### src/rtl/truth_table_sweeper_if.sv
// Control/status bus of the truth-table sweeper: sweep request in, verdict and
// captured column out.
interface truth_table_sweeper_if #(
  parameter int N_IN = 4
);
  logic                   start;
  logic                   abort;
  logic                   busy;
  logic                   done;
  logic                   pass;
  logic [N_IN:0]          err_count;
  logic [N_IN-1:0]        first_err_vec;
  logic [(1<<N_IN)-1:0]   result;

  modport master (
    output start, abort,
    input  busy, done, pass, err_count, first_err_vec, result
  );

  modport slave (
    input  start, abort,
    output busy, done, pass, err_count, first_err_vec, result
  );
endinterface

### src/rtl/truth_table_sweeper.sv
// Drives a combinational table through every input vector in ascending order,
// samples its output after HOLD cycles per vector and compares against EXPECT.
module truth_table_sweeper #(
  parameter int                   N_IN   = 4,
  parameter int                   HOLD   = 1,
  parameter logic [(1<<N_IN)-1:0] EXPECT = '0
) (
  input  logic                      clk,
  input  logic                      rst_n,
  truth_table_sweeper_if.slave      bus,
  input  logic                      dut_out,
  output logic [N_IN-1:0]           dut_in
);
  localparam int            HW   = (HOLD > 1) ? $clog2(HOLD) : 1;
  localparam logic [HW-1:0] CMAX = HW'(HOLD - 1);

  typedef enum logic [1:0] {IDLE, RUN, DONE} state_t;

  state_t        state;
  logic [HW-1:0] cnt;
  logic          mis;
  logic          hold_end;
  logic          last_vec;

  assign mis      = (dut_out != EXPECT[dut_in]);
  assign hold_end = (cnt == CMAX);
  assign last_vec = &dut_in;

  always_ff @(posedge clk or negedge rst_n) begin
    if (!rst_n) begin
      state             <= IDLE;
      cnt               <= '0;
      dut_in            <= '0;
      bus.busy          <= 1'b0;
      bus.done          <= 1'b0;
      bus.pass          <= 1'b0;
      bus.err_count     <= '0;
      bus.first_err_vec <= '0;
      bus.result        <= '0;
    end else begin
      case (state)
        IDLE: begin
          dut_in   <= '0;
          bus.done <= 1'b0;
          if (bus.start && !bus.abort) begin
            state             <= RUN;
            cnt               <= '0;
            bus.busy          <= 1'b1;
            bus.err_count     <= '0;
            bus.result        <= '0;
            bus.first_err_vec <= '0;
            bus.pass          <= 1'b0;
          end
        end
        RUN: begin
          if (bus.abort) begin
            state    <= IDLE;
            bus.busy <= 1'b0;
            dut_in   <= '0;
            bus.pass <= 1'b0;
          end else if (hold_end) begin
            cnt                <= '0;
            bus.result[dut_in] <= dut_out;
            if (mis) begin
              bus.err_count <= bus.err_count + (N_IN+1)'(1);
              // err_count still zero here means this is the sweep's first mismatch
              if (bus.err_count == '0) bus.first_err_vec <= dut_in;
            end
            if (last_vec) begin
              state    <= DONE;
              bus.busy <= 1'b0;
              bus.done <= 1'b1;
              bus.pass <= (bus.err_count == '0) && !mis;
            end else begin
              dut_in <= dut_in + 1'b1;
            end
          end else begin
            cnt <= cnt + 1'b1;
          end
        end
        DONE: begin
          state    <= IDLE;
          bus.done <= 1'b0;
          dut_in   <= '0;
        end
        default: state <= IDLE;
      endcase
    end
  end
endmodule

### src/flat_wrapper.sv
// flat-port wrapper written by rule: the top's interface ports become plain ports
module truth_table_sweeper_flat 
#(
  parameter int                   N_IN   = 4,
  parameter int                   HOLD   = 1,
  parameter logic [(1<<N_IN)-1:0] EXPECT = '0
)
  (clk, rst_n, dut_out, dut_in, bus_start, bus_abort, bus_busy, bus_done, bus_pass, bus_err_count, bus_first_err_vec, bus_result);
  truth_table_sweeper_if #(.N_IN(N_IN)) bus_i ();
  input  logic clk;
  input  logic rst_n;
  input  logic dut_out;
  output logic [N_IN-1:0] dut_in;
  input wire logic [$bits(bus_i.start)-1:0] bus_start;
  input wire logic [$bits(bus_i.abort)-1:0] bus_abort;
  output wire logic [$bits(bus_i.busy)-1:0] bus_busy;
  output wire logic [$bits(bus_i.done)-1:0] bus_done;
  output wire logic [$bits(bus_i.pass)-1:0] bus_pass;
  output wire logic [$bits(bus_i.err_count)-1:0] bus_err_count;
  output wire logic [$bits(bus_i.first_err_vec)-1:0] bus_first_err_vec;
  output wire logic [$bits(bus_i.result)-1:0] bus_result;
  assign bus_i.start = bus_start;
  assign bus_i.abort = bus_abort;
  assign bus_busy = bus_i.busy;
  assign bus_done = bus_i.done;
  assign bus_pass = bus_i.pass;
  assign bus_err_count = bus_i.err_count;
  assign bus_first_err_vec = bus_i.first_err_vec;
  assign bus_result = bus_i.result;
  truth_table_sweeper #(.N_IN(N_IN), .HOLD(HOLD), .EXPECT(EXPECT)) u_core (.clk(clk), .rst_n(rst_n), .bus(bus_i), .dut_out(dut_out), .dut_in(dut_in));
endmodule
### config.mk
export PLATFORM = asap7
export DESIGN_NAME = truth_table_sweeper_flat
export DESIGN_NICKNAME = d
export VERILOG_FILES = /design/src/rtl/truth_table_sweeper_if.sv /design/src/rtl/truth_table_sweeper.sv /design/src/flat_wrapper.sv
export SDC_FILE = /design/constraint.sdc
export NUM_CORES = 1
export LEC_CHECK = 0
export BUFFER_PORTS_ARGS = -buffer_cell BUFx2_ASAP7_75t_R
export CORE_ASPECT_RATIO = 0.7
export CORE_MARGIN = 1
export CORE_UTILIZATION = 60
export CORNER = TC
export DETAILED_ROUTE_END_ITERATION = 10
export GPL_TIMING_DRIVEN = 1
export PLACE_DENSITY = 0.93
export SYNTH_ARGS = -nofsm -noshare
export SYNTH_HDL_FRONTEND = slang
export SYNTH_SLANG_ARGS = --single-unit
export TNS_END_PERCENT = 30
### constraint.sdc
# times in ps, capacitances in fF
create_clock -name clk -period 673 [get_ports clk]
set_clock_uncertainty 15 [all_clocks]
set_input_delay 67.3 -clock clk [delete_from_list [all_inputs] [get_ports clk]]
set_output_delay 67.3 -clock clk [all_outputs]
set_load 1 [all_outputs]
### asap7_excerpts/config.mk
# Excerpt of asap7/config.mk
# A value set with ?= is a default, which the design's own settings replace.
export DONT_USE_CELLS          = *x1p*_ASAP7* *xp*_ASAP7*
export DONT_USE_CELLS          += SDF* ICG*
export PLACE_DENSITY ?= 0.60
export MIN_ROUTING_LAYER       ?= M2
export MIN_CLK_ROUTING_LAYER   ?= M4
export MAX_ROUTING_LAYER       ?= M7
### asap7_excerpts/tech.lef
# Excerpt of asap7/lef/asap7_tech_1x_201209.lef
LAYER M1
  TYPE ROUTING ;
  DIRECTION VERTICAL ;
  PITCH 0.036 ;
  WIDTH 0.018 ;
END M1
LAYER M2
  TYPE ROUTING ;
  DIRECTION HORIZONTAL ;
  WIDTH 0.018 ;
  PITCH 0.045 0.036 ;
END M2
LAYER M3
  TYPE ROUTING ;
  DIRECTION VERTICAL ;
  PITCH 0.036 ;
  WIDTH 0.018 ;
END M3
LAYER M4
  TYPE ROUTING ;
  DIRECTION HORIZONTAL ;
  PITCH 0.048 ;
  WIDTH 0.024 ;
END M4
LAYER M5
  TYPE ROUTING ;
  DIRECTION VERTICAL ;
  PITCH 0.048 ;
  WIDTH 0.024 ;
END M5
LAYER M6
  TYPE ROUTING ;
  DIRECTION HORIZONTAL ;
  PITCH 0.064 ;
  WIDTH 0.032 ;
END M6
LAYER M7
  TYPE ROUTING ;
  DIRECTION VERTICAL ;
  PITCH 0.064 ;
  WIDTH 0.032 ;
  TYPE ROUTING ;
  DIRECTION VERTICAL ;
END M7
# Excerpt of asap7/lef/asap7sc7p5t_28_R_1x_220121a.lef
SITE asap7sc7p5t
  CLASS CORE ;
  SIZE 0.054 BY 0.270 ;
END asap7sc7p5t
### asap7_excerpts/setRC.tcl
# Excerpt of asap7/setRC.tcl
# kohm/um and fF/um, for estimates until the routed wires are extracted.
set_layer_rc -layer M2 -resistance 4.62311E-02 -capacitance 1.84542E-01
set_layer_rc -layer M3 -resistance 3.63251E-02 -capacitance 1.53955E-01
set_layer_rc -layer M4 -resistance 2.03083E-02 -capacitance 1.89434E-01
set_layer_rc -layer M5 -resistance 1.93005E-02 -capacitance 1.71593E-01
set_layer_rc -layer M6 -resistance 1.18619E-02 -capacitance 1.76146E-01
set_layer_rc -layer M7 -resistance 1.25311E-02 -capacitance 1.47030E-01
set_wire_rc -signal -resistance 3.23151E-02 -capacitance 1.73323E-01
set_wire_rc -clock -resistance 5.13971E-02 -capacitance 1.44549E-01
### asap7_excerpts/cells.lib
/* Parts of the Liberty data used for synthesis and timing (excerpt, values as in the source).
   Cells: for some kinds of gate, the type with the most total area after synthesis. Some cells of
   the worst setup path after layout are included. Some of that path's arcs have their delay table,
   with only the index points near the path's slews and loads. The other tables are samples, cut to
   their first index points. Units and nominal conditions, the same in each file, are given once.
   Everything else is left out. */
/* asap7/lib/NLDM/asap7sc7p5t_INVBUF_RVT_TT_nldm_220122.lib.gz */
library (asap7sc7p5t_INVBUF_RVT_TT_nldm_211120) {
  delay_model : table_lookup;
  capacitive_load_unit (1,ff);
  leakage_power_unit : "1pW";
  time_unit : "1ps";
  voltage_unit : "1V";
  nom_temperature : 25;
  nom_voltage : 0.7;
  operating_conditions (PVT_0P7V_25C) {
    process : 1;
    temperature : 25;
    voltage : 0.7;
  }
  lu_table_template (delay_template_7x7_x1) {
    variable_1 : input_net_transition;
    variable_2 : total_output_net_capacitance;
  }
  power_lut_template (power_template_7x7_x1) {
    variable_1 : input_transition_time;
    variable_2 : total_output_net_capacitance;
  }
  cell (BUFx2_ASAP7_75t_R) {
    area : 0.0729;
    pin (Y) {
      direction : output;
      function : "A";
      timing () {
        related_pin : "A";
        timing_sense : positive_unate;
        timing_type : combinational;
        cell_rise (delay_template_7x7_x1) {
          index_1 ("80, 160, 320");
          index_2 ("1.44, 2.88");
          values ( \
            "34.9755, 38.488", \
            "44.65, 48.4698", \
            "56.8816, 61.3067" \
          );
        }
      }
    }
    pin (A) {
      direction : input;
      capacitance : 0.534279;
    }
  }
  cell (INVx1_ASAP7_75t_R) {
    area : 0.04374;
    leakage_power () {
      value : 51.1588;
    }
    pin (Y) {
      direction : output;
      function : "!A";
      timing () {
        related_pin : "A";
        timing_sense : negative_unate;
        timing_type : combinational;
        cell_rise (delay_template_7x7_x1) {
          index_1 ("80, 160, 320");
          index_2 ("5.76, 11.52");
          values ( \
            "54.3196, 77.9532", \
            "74.7708, 106.1", \
            "102.852, 146.785" \
          );
        }
      }
      internal_power () {
        related_pin : "A";
        rise_power (power_template_7x7_x1) {
          index_1 ("5, 10, 20");
          index_2 ("0.72, 1.44, 2.88");
          values ( \
            "0.121576, 0.124757, 0.126906", \
            "0.116237, 0.119238, 0.120157", \
            "0.114365, 0.116262, 0.120033" \
          );
        }
      }
    }
    pin (A) {
      direction : input;
      capacitance : 0.619928;
    }
  }
}
/* asap7/lib/NLDM/asap7sc7p5t_SEQ_RVT_TT_nldm_220123.lib */
library (asap7sc7p5t_SEQ_RVT_TT_nldm_220123) {
  lu_table_template (delay_template_7x7) {
    variable_1 : input_net_transition;
    variable_2 : total_output_net_capacitance;
  }
  power_lut_template (passive_power_template_7x1) {
    variable_1 : input_transition_time;
  }
  cell (DFFASRHQNx1_ASAP7_75t_R) {
    area : 0.37908;
    leakage_power () {
      value : 288.555;
    }
    pin (QN) {
      direction : output;
      function : "IQN";
      timing () {
        related_pin : "CLK";
        timing_sense : non_unate;
        timing_type : rising_edge;
        cell_fall (delay_template_7x7) {
          index_1 ("20, 40");
          index_2 ("5.76, 11.52");
          values ( \
            "85.7377, 107.359", \
            "91.4094, 113.046" \
          );
        }
      }
    }
    pin (CLK) {
      direction : input;
      capacitance : 0.462899;
      internal_power () {
        when : "(!D * !RESETN * !SETN * !QN)";
        rise_power (passive_power_template_7x1) {
          index_1 ("5, 10");
          values ( \
            "0.267014, 0.264108" \
          );
        }
      }
    }
    pin (D) {
      direction : input;
      capacitance : 0.561679;
    }
    pin (RESETN) {
      direction : input;
      capacitance : 0.73979;
    }
    pin (SETN) {
      direction : input;
      capacitance : 1.07945;
    }
    ff (IQN,IQNN) {
      clear : "!SETN";
      clocked_on : "CLK";
      next_state : "!D";
      preset : "!RESETN";
    }
  }
}
/* asap7/lib/NLDM/asap7sc7p5t_SIMPLE_RVT_TT_nldm_211120.lib.gz */
library (asap7sc7p5t_SIMPLE_RVT_TT_nldm_211120) {
  cell (NOR2x1_ASAP7_75t_R) {
    area : 0.08748;
    leakage_power () {
      value : 82.0628;
    }
    pin (Y) {
      direction : output;
      function : "(!A * !B)";
    }
    pin (A) {
      direction : input;
      capacitance : 1.00136;
    }
    pin (B) {
      direction : input;
      capacitance : 1.01718;
    }
  }
  cell (OR4x1_ASAP7_75t_R) {
    area : 0.10206;
    leakage_power () {
      value : 88.8269;
    }
    pin (Y) {
      direction : output;
      function : "(A) + (B) + (C) + (D)";
    }
    pin (A) {
      direction : input;
      capacitance : 0.596175;
    }
    pin (B) {
      direction : input;
      capacitance : 0.551855;
    }
    pin (C) {
      direction : input;
      capacitance : 0.547777;
    }
    pin (D) {
      direction : input;
      capacitance : 0.567232;
    }
  }
}
---- Cells and area after synthesis, for the excerpt's cell types ----
instances and area
  cell type                      number  total area (um^2)
  DFFASRHQNx1                    34      12.889
  INVx1                          37      1.618
  OR4x1                          14      1.429
  NOR2x1                         16      1.400
  BUFx2                          5       0.364
  types not in the excerpt (29)  113     12.378
  total                          219     30.079

---- Worst setup path after layout, arc by arc ----
Extracted parasitics: loads include the wires, and delays are computed at the effective capacitance, not at the whole load.
start of the path
  path type ............................... register to output
  clock arrival at the launching flip-flop .. 52.2 ps
arc by arc
  cell type    arc      transitions  wire delay to the input (ps)  input transition (ps)  load (fF)  cell delay (ps)
  DFFASRHQNx1  CLK->QN  rise->fall   0.0                           31.9                   11.11      108.0
  INVx1        A->Y     fall->rise   2.5                           95.7                   7.02       63.4
  BUFx2        A->Y     rise->rise   0.8                           82.0                   1.17       34.5
at the end point
  arrival ................................. 261.5 ps
  required time ........................... 590.7 ps
  slack ................................... 329.2 ps

==> impl_metrics.yaml <==
worst_setup_path:
  cp_slowest_cell: "DFFASRHQNx1"
  critPathBufInv: 2
  startpoint_type: "register"
  critPathRequiredTime_ps: 591
  crit_chain: "INVx1 > BUFx2"
  setup.worst_path.end_class: "output port"
  path_class: "reg2out"
  cp_max_fo: 13
  worstPathArrival_ps: 261
  slowest_delay_ps: 108
  crit_family: "flip-flops"
layout:
  nNetsFinal: 286
  n_fill_cell: 256
  diodes: 0
  drive_gt1_share_pct: 27.4
  area_delta_synth_final_pct: 14.8
  final_common_cell: "BUFx2"
  seq_area_sq_um: 12.9
  final_cell_mix: "BUFx2, INVx1, DFFASRHQNx1, TIEHIx1, NOR2x1"
  fin_util_pct: 72.3
  multi_input_area_sq_um: 13.8
sta:
  hold_viol: 0
  period_minus_slack_ps: 344
  fin_crit_sh_pct: 51.1
  setup_viol: 0
  rsz0062_at_grt: "no"
  fmax_mhz: 2910
  slew_headroom_pct: 51.1
  worst_pin_slew_ps: 156
  drv_slew: 0
  setup-tns-final_ps: 0
  hold-worst-slack_ps: 19.6
floorplan:
  initial_core_util_pct: 63.0
  placementRows: 21
  die_y_um: 7.92
  die_area_sq_um: 82.9
  pin_count: 37
  core-area_sq_um: 47.8
  die_w_um: 10.5
global_route:
  globalRouteTotalUtil_pct: 9.09
  grt_max_degree: 35
  grt_pass1_wl_um: 954
  grt_overflow_total: 0
  grt_pass1_vias: 2064
synth:
  synth.avg_cell_area_sq_um: 0.137
  ys_warn_count: 1
  synth_area_sq_um: 30.1
  yosys.cell_types.count: 34
  ys_seq_area_share_pct: 42.9
  ys_ff_latch: 34
  synthCells: 219
pwr:
  p_sw_share_pct: 40.3
  p_switching_mw: 0.0448
  p_total_mw: 0.111
  p_per_area_nw_per_um2: 3220
  ir_drop_mv: 1.11
  internal_power_mw: 0.0664
  p_comb_share_pct: 28.5
  p_seq_share_pct: 41.9
  p_clk_share_pct: 29.6
  p_leak_nw: 24.5
clock_tree:
  cts_tree: "built"
  root_buffer: "BUFx2"
  cts_setup_buffers: 0
  clock-sinks: 34
  cts_hold_buf: 0
  max-clock-path-buffers: 2
  clk_pin_slew_ps: 32
  postCtsResizedCells: 0
  insertion_delay_ps: 52
  cts_buffers: 5
  htreeDepth: 2
routing:
  route.detailed.drc: 0
  dr_total_vias: 2365
  drt_iter0_drc: 133
  viasPerCell: 7.32
  wire_per_inst_um: 1.81
  final_antenna_net_count: 0
  drt_wl_total_um: 586
  drt-pass1-iter-count: 4
place:
  place_congestion: 0.550
  port_buffers: 36
  dp_hpwl_um: 423
outcome:
  outcome: "completed"
run:
  maxCapViolCount: 0
worst_hold_path:
  min_path_type: "in2async"
kinds of logic after synthesis:
kind of cell    count (synthesis)  share of synthesized area (%)
compound gates                 51                           19.8
flops                          34                           42.9
other cells                     1                          0.145
simple gates                   78                           26.0
buf+inv                        55                           11.2
synth_stat cells:
library cell  instances  area share, %
OAI22x1               5            2.4
AO221x1               2           0.97
AO32x1                7            2.7
TIEHIx1               1           0.15
BUFx3                 3           0.87
OR3x1                 7            2.0
NAND3x1               1           0.53
AOI211x1              3            1.7
INVx2                 3           0.58
AO21x1               12            3.5
NAND2x1               7            2.0
AOI21x1               4            1.6
OA211x2               5            1.9
AND4x1                9            3.1
AO21x2                6            2.0
OAI21x1               2           0.78
NAND3x2               1           0.97
BUFx4f                2           0.78
AND5x1                6            2.3
INVx8                 1           0.48
OA21x2                4            1.4
OR4x2                 1           0.39
NAND2x2               1           0.48
DFFASRHQNx1          34             43
BUFx2                 5            1.2
AND3x4                1           0.68
OR2x2                 1           0.29
INVx1                37            5.4
AND3x1                4            1.2
NOR2x1               16            4.7
AND2x2                9            2.6
BUFx6f                4            1.9
AO211x2               1           0.78
OR4x1                14            4.8
power by group through the flow:
stage / logic (mW) / registers [mW] / clock network [mW]
after detailed placement: 0.0314 / 0.0476 / 0
after global placement: 0.0311 / 0.0475 / 0
after floorplan: 0.0269 / 0.0458 / 0
after CTS: 0.0314 / 0.0464 / 0.0332
final: 0.0316 / 0.0466 / 0.0329
after global routing: 0.0331 / 0.0470 / 0.0345
routing by layer:
layer	routed length (um)	up-vias	share of wire [%]	track usage [%]
M5	19	0	3.2	2.70
M3	250	263	43	16.5
M4	110	24	19	3.84
M1	-	851	-	-
M2	205	1227	35	21.8
M7	0	-	0	0
M6	0	0	0	0
final cells by class:
class	instances	share of cell area, %
multi-input cells	129	39.8
flip-flops and latches	34	37.3
repair buffers	36	7.60
inverters	41	5.61
tie cells	34	4.31
well taps	42	3.55
clock buffers	6	1.56
clock inverters	1	0.211
metrics by stage:
| step | instance area (sq um) | instances | worst slack, ps |
|---|---|---|---|
| final | 34.5 | 323 | 329 |
| after global routing | 34.5 | 323 | 317 |
| after CTS | 34.5 | 323 | 330 |
| after detailed placement | 33.9 | 316 | 363 |
| after global placement | 33.9 | 316 | 369 |
| after floorplan | 31.5 | 252 | 415 |
registers in the layout, indices dropped and copies added, names as in the netlist:
signal	cells
u_core.bus.busy	1
u_core.bus.done	1
u_core.bus.err_count	5
u_core.bus.first_err_vec	4
u_core.bus.pass	1
u_core.bus.result	16
u_core.dut_in	4
u_core.state	2
final timing paths:
kind                            slack (ps)  cells past startpoint                           to                   startpoint
worst min-delay path                    20                      1  u_core.bus.first_err_vec[1]                        rst_n
worst max-delay path                   329                      2                    dut_in[1]             u_core.dut_in[1]
worst max register to register         359                      3      u_core.bus.err_count[3]              u_core.state[1]
max in group asynchronous              588                      1         u_core.bus.result[6]                        rst_n
worst min register to register          42                      1  u_core.bus.first_err_vec[2]  u_core.bus.first_err_vec[2]
min in group clk                        42                      3      u_core.bus.err_count[2]                      dut_out
Note: power is estimated with default switching activity, not from simulation.
